**config.mk**
```make
export PLATFORM = asap7
export DESIGN_NAME = command_executor
export DESIGN_NICKNAME = d
export VERILOG_FILES = /design/src/rtl/menlo_cnc_pkg.sv /design/src/rtl/command_executor_pulse_phase_counter.sv /design/src/rtl/command_executor.sv
export SDC_FILE = /design/constraint.sdc
export NUM_CORES = 1
export LEC_CHECK = 0
export ABC_CLOCK_PERIOD_IN_PS = 520
export BUFFER_PORTS_ARGS = -buffer_cell BUFx2_ASAP7_75t_R
export CORE_MARGIN = 1.5
export CORE_UTILIZATION = 55
export CORNER = TC
export CTS_CLUSTER_DIAMETER = 25
export CTS_CLUSTER_SIZE = 14
export DETAILED_ROUTE_END_ITERATION = 7
export PLACE_DENSITY = 0.79
export SYNTH_ARGS = -nofsm -noshare
export SYNTH_HDL_FRONTEND = slang
export SYNTH_SLANG_ARGS = --single-unit
```
**constraint.sdc**
```tcl
# times in ps, capacitances in fF
create_clock -name clock -period 520 [get_ports clock]
set_input_delay 104 -clock clock [delete_from_list [all_inputs] [get_ports clock]]
set_output_delay 104 -clock clock [all_outputs]
set_load 2 [all_outputs]
```
**src/rtl/menlo_cnc_pkg.sv**
```systemverilog
// Shared definitions for the CNC command path: instruction bit positions,
// default field widths and the command executor state encoding.
package menlo_cnc_pkg;

    localparam int DIRECTION           = 0;
    localparam int ACTION              = 1;
    localparam int C_SIGNAL_WIDTH      = 32;
    localparam int C_INSTRUCTION_WIDTH = 4;

    typedef enum logic [1:0] {
        ST_IDLE,
        ST_FETCH,
        ST_LOAD,
        ST_RUN
    } exec_state_t;

endpackage

```
**src/rtl/command_executor_pulse_phase_counter.sv**
```systemverilog
// Phase/pulse counter for one command: captures period, width and count on
// load, then walks the phase through each period while run is high.
module pulse_phase_counter #(
    parameter int c_signal_width = 32
) (
    input  logic                      i_clock,
    input  logic                      i_reset,
    input  logic                      i_load,
    input  logic                      i_run,
    input  logic [c_signal_width-1:0] i_period,
    input  logic [c_signal_width-1:0] i_width,
    input  logic [c_signal_width-1:0] i_count,
    output logic                      o_pulse_active,
    output logic                      o_last_cycle
);

    logic [c_signal_width-1:0] w_period_eff;
    logic [c_signal_width-1:0] w_width_eff;
    logic [c_signal_width-1:0] r_period;
    logic [c_signal_width-1:0] r_width;
    logic [c_signal_width-1:0] r_count;
    logic [c_signal_width-1:0] r_phase;
    logic [c_signal_width-1:0] r_pulses;

    // A zero period behaves as one cycle, and the high time always leaves a low cycle.
    assign w_period_eff = (i_period == '0) ? c_signal_width'(1) : i_period;
    assign w_width_eff  = (i_width < w_period_eff) ? i_width : w_period_eff - c_signal_width'(1);

    always_ff @(posedge i_clock) begin
        if (i_reset) begin
            r_period <= '0;
            r_width  <= '0;
            r_count  <= '0;
            r_phase  <= '0;
            r_pulses <= '0;
        end else if (i_load) begin
            r_period <= w_period_eff;
            r_width  <= w_width_eff;
            r_count  <= i_count;
            r_phase  <= '0;
            r_pulses <= '0;
        end else if (i_run) begin
            if (r_phase == r_period - c_signal_width'(1)) begin
                r_phase  <= '0;
                r_pulses <= r_pulses + c_signal_width'(1);
            end else begin
                r_phase <= r_phase + c_signal_width'(1);
            end
        end
    end

    assign o_pulse_active = (r_phase < r_width);
    assign o_last_cycle   = (r_phase == r_period - c_signal_width'(1)) &&
                            (r_pulses == r_count - c_signal_width'(1));

endmodule

```
**src/rtl/command_executor.sv**
```systemverilog
// Fetches step/dwell commands from a FIFO and plays them out as pulse trains.
// Define COMMAND_EXECUTOR_POSITION_EN to add the signed step position output.
module command_executor
    import menlo_cnc_pkg::*;
#(
    parameter int c_signal_width      = C_SIGNAL_WIDTH,
    parameter int c_instruction_width = C_INSTRUCTION_WIDTH
) (
    input  logic                           clock,
    input  logic                           reset,
    input  logic                           enable,
    input  logic                           clear_status,
    input  logic                           remove_buffer_empty,
    output logic                           remove_signal,
    input  logic [c_instruction_width-1:0] remove_instruction,
    input  logic [c_signal_width-1:0]      remove_pulse_period,
    input  logic [c_signal_width-1:0]      remove_pulse_count,
    input  logic [c_signal_width-1:0]      remove_pulse_width,
    output logic                           pulse_out,
    output logic                           direction_out,
    output logic                           busy,
    output logic                           command_done,
    output logic                           underrun
`ifdef COMMAND_EXECUTOR_POSITION_EN
    ,
    output logic signed [31:0]             position
`endif
);

    exec_state_t r_state;
    exec_state_t w_next_state;

    logic w_fifo_ready;
    logic w_count_zero;
    logic w_load;
    logic w_run;
    logic w_pulse_active;
    logic w_last_cycle;
    logic w_unused_instr;
    logic r_direction;
    logic r_action;
    logic r_underrun;

    assign w_fifo_ready   = enable && !remove_buffer_empty;
    assign w_count_zero   = (remove_pulse_count == '0);
    assign w_unused_instr = ^remove_instruction;

    always_ff @(posedge clock) begin
        if (reset) begin
            r_state <= ST_IDLE;
        end else begin
            r_state <= w_next_state;
        end
    end

    always_comb begin
        w_next_state = r_state;
        case (r_state)
            ST_IDLE:  if (w_fifo_ready) w_next_state = ST_FETCH;
            ST_FETCH: w_next_state = remove_buffer_empty ? ST_IDLE : ST_LOAD;
            ST_LOAD: begin
                if (!w_count_zero)     w_next_state = ST_RUN;
                else if (w_fifo_ready) w_next_state = ST_FETCH;
                else                   w_next_state = ST_IDLE;
            end
            ST_RUN: begin
                if (w_last_cycle) w_next_state = w_fifo_ready ? ST_FETCH : ST_IDLE;
            end
            default:  w_next_state = ST_IDLE;
        endcase
    end

    always_comb begin
        remove_signal = 1'b0;
        command_done  = 1'b0;
        busy          = 1'b1;
        w_load        = 1'b0;
        w_run         = 1'b0;
        case (r_state)
            ST_IDLE:  busy = 1'b0;
            ST_FETCH: remove_signal = !remove_buffer_empty;
            ST_LOAD: begin
                w_load       = 1'b1;
                command_done = w_count_zero;
            end
            ST_RUN: begin
                w_run        = 1'b1;
                command_done = w_last_cycle;
            end
            default:  busy = 1'b0;
        endcase
    end

    pulse_phase_counter #(
        .c_signal_width (c_signal_width)
    ) u_counter (
        .i_clock        (clock),
        .i_reset        (reset),
        .i_load         (w_load),
        .i_run          (w_run),
        .i_period       (remove_pulse_period),
        .i_width        (remove_pulse_width),
        .i_count        (remove_pulse_count),
        .o_pulse_active (w_pulse_active),
        .o_last_cycle   (w_last_cycle)
    );

    // Underrun is sticky; a new starvation event beats a clear in the same cycle.
    always_ff @(posedge clock) begin
        if (reset) begin
            r_direction <= 1'b0;
            r_action    <= 1'b0;
            r_underrun  <= 1'b0;
        end else begin
            if (w_load) begin
                r_direction <= remove_instruction[DIRECTION];
                r_action    <= remove_instruction[ACTION];
            end
            if (command_done && enable && remove_buffer_empty) r_underrun <= 1'b1;
            else if (clear_status)                            r_underrun <= 1'b0;
        end
    end

    assign pulse_out     = w_run && r_action && w_pulse_active;
    assign direction_out = r_direction;
    assign underrun      = r_underrun;

`ifdef COMMAND_EXECUTOR_POSITION_EN
    logic               r_pulse_prev;
    logic signed [31:0] r_position;

    always_ff @(posedge clock) begin
        if (reset) begin
            r_pulse_prev <= 1'b0;
            r_position   <= '0;
        end else begin
            r_pulse_prev <= pulse_out;
            if (pulse_out && !r_pulse_prev) begin
                r_position <= direction_out ? r_position - 32'sd1 : r_position + 32'sd1;
            end
        end
    end

    assign position = r_position;
`endif

endmodule

```
==> results.txt, run 1 <==
WL/cell = 2.10 um
grt M2 use = 22.7%
setup total negative slack = -91.7 ps
grt total ovfl = 0
GPL Wtd Cong = 0.580
fin. max-slew vios = 0
peak supply drop = 2.26 mV
max frequency = 1650 MHz
layout cell share with drive strength beyond 1 = 38.3%
Final ANT Viol Nets = 0
largest net degree at the start of global routing = 105
Worst Skew = 11.5 ps
Starting Density = 56.0%
CTS root buffer = BUFx4
Cell Rows = 63
Seq pwr share = 37.4%
share of the synthesized area in the top cell type = 29.2%
PD cells = 5600 nW/um2
# DRC = 0
Switch Pwr = 286 uW
Pleak = 183 nW
Sink Count = 165
# hold bufs at CTS = 0
Core Footprint = 294 um2
CP required = 416 ps
Detailed Route WL = 3.42 mm
Logic pwr share = 26.0%
DP Area = 181 um2
crit path DAT = 504 ps
Worst Path Max Fanout = 8
RSZ-0062 raised after global routing = yes
Avg Inst Size Synth = 0.125 um2
switch share = 27.1%
Yosys top cell by area = DFFHQNx1
xor/xnor share of the synthesized area = 14.1%
IO buf count = 108
total track usage = 9.98%
Seq/Total Area, Yosys = 29.2%
hold depth = 2
DP HPWL = 2.67 mm
Cells after Synth = 1319
ant diodes = 0
startpoint class of the critical path = flop
syn nets = 1424
TritonCTS clock tree = built
CTS Buffer Depth = 2
vias in the first global route = 11500
Top Ports = 111
pre-CTS setup slack = -6.08 ps
Tcrit/Tclk final = 117%
fin crit period = 608 ps
Async SR Flop Fraction = 0%
DIE WIDTH = 20.3 um
failing checks = setup timing
cts bufs inserted = 17
busiest grt layer = M2
Ys Warns = 1
Total Nets Final = 1592
die height = 20.3 um
crit path kind = reg2out
final worst slack = -87.6 ps
iteration-0 DRC count of the detailed router = 269
via count = 12500
Synth Cell Area = 165 um2
total power = 1.06 mW
Netlist cell types = 39
Compound-Gate Fraction of Synth Area = 20.5%
vias per inst = 7.71
htree depth = 4
simple-gate share of the synthesized area = 26.9%
Layout area overhead = 14.5%
Die ar. = 412 um2
worst slack on hold paths = 32.5 ps
synth top area cells = DFFHQNx1 (29%), XNOR2x2 (11%), AO22x1 (6.1%)
Post-synth top flop = DFFHQNx1
Relative slew margins = 51.9%
Hold Crit Class = in2reg
drt pass-1 iters = 4
worst r2r path cells = 11
number of synthesized register bits = 165
first-pass GRT wire length = 5.45 mm
GRT M4 Usage = 2.55%
clock latency on the worst-skew pair = 92 ps
CP Capture Type = output port
max-cap violation count = 0
outcome = finished with violations
largest family of logic cells by synthesized area = simple AND/OR/NAND/NOR gates
Clk pwr share = 36.6%
cell area after layout = 189 um2
Final Hold Viols = 0
clk slew on worst S/H paths = 19 ps
Adder-Cell Fraction of Synth Area = 1.43%
Final setup viols = 2
internal power = 769 uW
Worst-Margin Slew = 154 ps
GRT M3 Usage = 20.5%
-- flip-flops by register name (all words and copies together) (netlist names) --
register,count
u_counter.r_pulses,32
u_counter.r_width,32
underrun,1
r_action,1
r_state,2
u_counter.r_period,32
direction_out,1
u_counter.r_phase,32
u_counter.r_count,32
-- per-stage QoR --
stage / std cells / util, %
finish: 1625 / 64.1
global route: 1625 / 64.1
CTS: 1621 / 64.0
detailed placement: 1586 / 61.5
global placement: 1586 / 61.5
floorplan: 1319 / -
-- cells in the mapped netlist (27+ instances only) --
master and n:
INVx1 183, DFFHQNx1 165, XNOR2x2 116, AND3x1 78, AO22x1 76, NAND2x1 70, OR3x1 65, OR2x2 56
BUFx2 54, OR4x1 48, AND2x2 40, AND4x1 37, AO32x1 31, AO21x1 30, OA21x2 29, XOR2x2 29
NOR2x1 27
-- layer usage --
metal / routed length (um) / part of all wire, %
M5: 108 / 3.2
M3: 1670 / 49
M4: 329 / 9.6
M2: 1320 / 38
M6: 0 / 0
M7: 0 / 0
-- cells in the final DEF (no fill, tap or decap), types with 4 or more instances in the layout --
| master | instances |
|---|---|
| NAND3x1 | 7 |
| OR4x1 | 47 |
| NOR3x1 | 6 |
| AOI21x1 | 22 |
| OA21x2 | 29 |
| AND4x1 | 35 |
| AO32x1 | 31 |
| AO221x1 | 14 |
| MAJx2 | 18 |
| BUFx3 | 93 |
| OA211x2 | 25 |
| BUFx6f | 13 |
| XOR2x2 | 29 |
| AND2x2 | 39 |
| INVx1 | 183 |
| OR3x1 | 64 |
| OR5x1 | 25 |
| AND3x1 | 77 |
| OAI21x1 | 24 |
| BUFx24 | 4 |
| INVx5 | 4 |
| AO22x1 | 76 |
| XNOR2x2 | 116 |
| NOR2x1 | 27 |
| NAND2x1 | 69 |
| BUFx10 | 16 |
| BUFx2 | 106 |
| DFFHQNx1 | 164 |
| AO21x1 | 30 |
| AOI211x1 | 6 |
| AND5x1 | 9 |
| OR2x2 | 56 |
-- critical path, cell delays in order (launching register included) --
cell and delay [ps]:
DFFHQNx1 58, AND5x2 54, AND2x4 27, BUFx6f 20, AND4x1 33, XNOR2x2 38
OR4x1 37, OR4x1 43, OR3x2 39, OR2x2 30, NAND2x2 11, BUFx3 20
-- kinds of logic after synthesis --
group | count (synthesis)
and+or+nand+nor | 470
AOI/OAI and AO/OA | 275
adders and majority gates | 18
xor gates and xnor gates | 145
buffers and inverters | 246
DFF | 165
-- power groups by stage --
stage / clock network, mW / logic, mW / registers [mW]
2_1_floorplan: 0 / 0.211 / 0.409
3_3_place_gp: 0 / 0.267 / 0.408
3_5_place_dp: 0 / 0.269 / 0.408
4_1_cts: 0.387 / 0.272 / 0.395
5_1_grt: 0.400 / 0.285 / 0.394
6_report: 0.387 / 0.274 / 0.394
-- layout make-up --
cell class	count	area, um2
Fill cell	1441	105
Multi-Input combinational cell	908	104
Sequential cell	165	48.1
Timing Repair Buffer	212	17.8
Inverter	183	8.00
Clock buffer	23	5.35
Tap cell	126	3.67
Clock inverter	8	1.24
-- worst paths after layout --
path	startpoint	end	slack, ps
worst max-delay path	u_counter.r_period[2]	command_done	-88
worst min-delay path	remove_instruction[0]	direction_out	33
worst max register to register	u_counter.r_period[2]	u_counter.r_pulses[31]	14
worst min register to register	u_counter.r_width[10]	u_counter.r_width[10]	63
-- what timing repair did --
action	4_1_cts	5_1_grt
cloned	0	0
resized for setup	8	3
pin swaps	13	5
setup buffers	4	4
endpoints found under the setup margin	3	3
endpoints found under the hold margin	0	0
Power figures use the tool's default switching activity.
==> run 2: changes to the inputs <==
--- a/config.mk
+++ b/config.mk
@@ -8,12 +8,14 @@
 export ABC_CLOCK_PERIOD_IN_PS = 520
 export BUFFER_PORTS_ARGS = -buffer_cell BUFx2_ASAP7_75t_R
 export CORE_MARGIN = 1.5
-export CORE_UTILIZATION = 55
+export CORE_UTILIZATION = 40
 export CORNER = TC
 export CTS_CLUSTER_DIAMETER = 25
 export CTS_CLUSTER_SIZE = 14
 export DETAILED_ROUTE_END_ITERATION = 7
-export PLACE_DENSITY = 0.79
+export SLEW_MARGIN = 20
 export SYNTH_ARGS = -nofsm -noshare
 export SYNTH_HDL_FRONTEND = slang
+export SYNTH_HIERARCHICAL = 1
+export SYNTH_MINIMUM_KEEP_SIZE = 0
 export SYNTH_SLANG_ARGS = --single-unit
==> results.txt, run 2 <==
CP Capture Type = output port
Worst path top cell family by delay = simple AND/OR/NAND/NOR gates
Die ar. = 568 um2
most frequent cells in the layout = DFFHQNx1 (164), INVx1 (144), BUFx3 (134), NAND2x1 (125), BUFx2 (107)
drt pass-1 iters = 4
hold depth = 2
CTS root buffer = BUFx4
failing checks = setup timing
Total Nets Final = 1699
Final setup viols = 2
DP HPWL = 3.20 mm
utilization of the core after routing = 46.7%
Starting Density = 40.7%
CTS Buffer Depth = 2
syn nets = 1511
htree depth = 4
cts bufs inserted = 17
Relative slew margins = 58.8%
most common cell in the synthesized netlist = DFFHQNx1
startpoint class of the critical path = flop
Reg-to-Reg Start = u_counter/r_count[3]
FF-to-FF End = r_state[0]
vias per inst = 7.64
pre-CTS setup slack = -26.2 ps
Layout area overhead = 14.8%
Critical path buffers and inverters = 3
peak supply drop = 2.80 mV
first-pass GRT wire length = 6.16 mm
# DRC = 0
synth top area cells = DFFHQNx1 (28%), XNOR2x2 (8.3%), NAND2x1 (6.3%)
fin. max-slew vios = 0
Netlist cell types = 36
number of synthesized register bits = 165
Post-synth top flop = DFFHQNx1
layout cell share with drive strength beyond 1 = 42.0%
Synth Cell Area = 174 um2
WL/cell = 2.28 um
CP peak stage delay = 57 ps
grt total ovfl = 0
Cell Rows = 76
Tcrit/Tclk final = 121%
die height = 23.8 um
RSZ-0062 raised after global routing = yes
final worst slack = -110 ps
IO buf count = 108
worst hold start = reset
DIE WIDTH = 23.8 um
iteration-0 DRC count of the detailed router = 313
CP cell instances = AND5x2 -> AND4x1 -> BUFx3 -> AND5x2 -> AND4x1 -> AND3x1 -> XNOR2x2 -> OA21x2 -> NAND2x1 -> AND5x1 -> INVx2 -> OAI22x1 -> BUFx3
Worst-Margin Slew = 132 ps
Final Hold Viols = 0
largest net degree at the start of global routing = 60
worst r2r path cells = 15
via count = 13400
crit path DAT = 526 ps
crit path kind = reg2out
clk slew on worst S/H paths = 17 ps
total power = 1.38 mW
Seq/Total Area, Yosys = 27.7%
Sink Count = 165
vias in the first global route = 12200
Core Footprint = 427 um2
DP Area = 193 um2
Pleak = 193 nW
ant diodes = 0
Worst Path Max Fanout = 7
Hold Crit Class = in2reg
synth cell count leaders = DFFHQNx1 (165), INVx1 (148), NAND2x1 (125), AND3x1 (95), OA211x2 (92)
GPL Wtd Cong = 0.566
max-cap violation count = 0
R2R setup slack = 17 ps
clock latency on the worst-skew pair = 88 ps
fin crit period = 630 ps
Cells after Synth = 1406
Critical-path top delay cell = DFFHQNx1
PD cells = 6920 nW/um2
Async SR Flop Fraction = 0%
Final ANT Viol Nets = 0
Hold Path End = r_state[1]
Detailed Route WL = 4.01 mm
Worst Skew = 6.24 ps
Ys Warns = 33
max frequency = 1590 MHz
cell area after layout = 199 um2
TritonCTS clock tree = built
Yosys top cell by area = DFFHQNx1
share of the synthesized area in the top cell type = 27.7%
Avg Inst Size Synth = 0.123 um2
outcome = finished with violations
total track usage = 8.36%
Top Ports = 111
leading cell type in the layout, fill and taps excluded = DFFHQNx1
CP required = 416 ps
==> run 2: logic make-up (layout without fill, tap and decap cells) <==
group / count (synthesis) / in the layout / synth area share (%)
simple gates: 555 / 555 / 30.0
fa+ha+maj: 19 / 19 / 1.44
xor+xnor: 137 / 137 / 12.7
flops: 165 / 165 / 27.7
compound gates: 304 / 304 / 21.2
buf+inv: 226 / 426 / 7.00
==> run 2: how the worst max path moves through the flow <==
| stage | startpoint | to | slack [ps] | cells past startpoint |
|---|---|---|---|---|
| 4_1_cts | u_counter/r_count[1] | command_done | -118 | 13 |
| 3_3_place_gp | u_counter/r_period[0] | command_done | -22 | 11 |
| 6_report | u_counter/r_count[3] | command_done | -110 | 13 |
| 3_5_place_dp | u_counter/r_period[0] | command_done | -26 | 11 |
| 5_1_grt | u_counter/r_count[3] | command_done | -132 | 13 |
| 2_1_floorplan | r_state[1] | u_counter/r_phase[30] | -34 | 10 |
==> run 2: what timing repair did <==
item,4_1_cts,5_1_grt
setup endpoints to repair,3,3
setup buffers,4,5
gates resized for setup,4,2
pin swaps,10,8
hold buffers,0,0
==> run 2: per-stage QoR <==
| stage | cells | hold WS [ps] | TNS, ps |
|---|---|---|---|
| global route | 1758 | 30.6 | -171 |
| CTS | 1753 | 31.7 | -151 |
| floorplan | 1406 | 50.2 | -66.9 |
| finish | 1758 | 36.7 | -133 |
| detailed placement | 1718 | 52.2 | -26.2 |
| global placement | 1718 | 51.9 | -22.2 |
==> run 2: routing by layer <==
metal | GRT usage [%] | share of wire, % | wire length, um | vias to the layer above
M2 | 20.0 | 43 | 1730 | 7388
M7 | 0 | 0 | 0 | -
M6 | 0 | 0 | 0 | 0
M1 | - | - | - | 5424
M3 | 16.8 | 48 | 1940 | 542
M4 | 2.01 | 6.5 | 261 | 69
M5 | 1.88 | 2.1 | 86 | 2
==> run 2: cell type report <==
class | instances | area, um2
clock buffers | 22 | 4.40
clock inverters | 9 | 0.787
fillers | 2213 | 227
inverters | 148 | 6.56
multi-input cells | 1015 | 114
flip-flops and latches | 165 | 48.1
well taps | 152 | 4.43
repair buffers | 247 | 20.6
==> run 2: where the power goes <==
group | switching (mW) | total (mW) | internal [mW]
Clock | 0.150 | 0.334 | 0.183
Combinational | 0.262 | 0.616 | 0.353
Sequential | 0.0174 | 0.430 | 0.413
Total | 0.430 | 1.38 | 0.949
==> run 2: worst reg2reg max path, stage by stage, from the launching register on <==
cell	delay, ps
DFFHQNx1	57
AND5x2	53
AND4x1	41
BUFx3	24
AND5x2	34
AND4x1	36
AND3x1	32
XNOR2x2	37
OA21x2	24
NAND2x1	10
AND5x1	42
INVx2	11
BUFx3	18
BUFx3	18
AO22x1	26
AO32x2	35
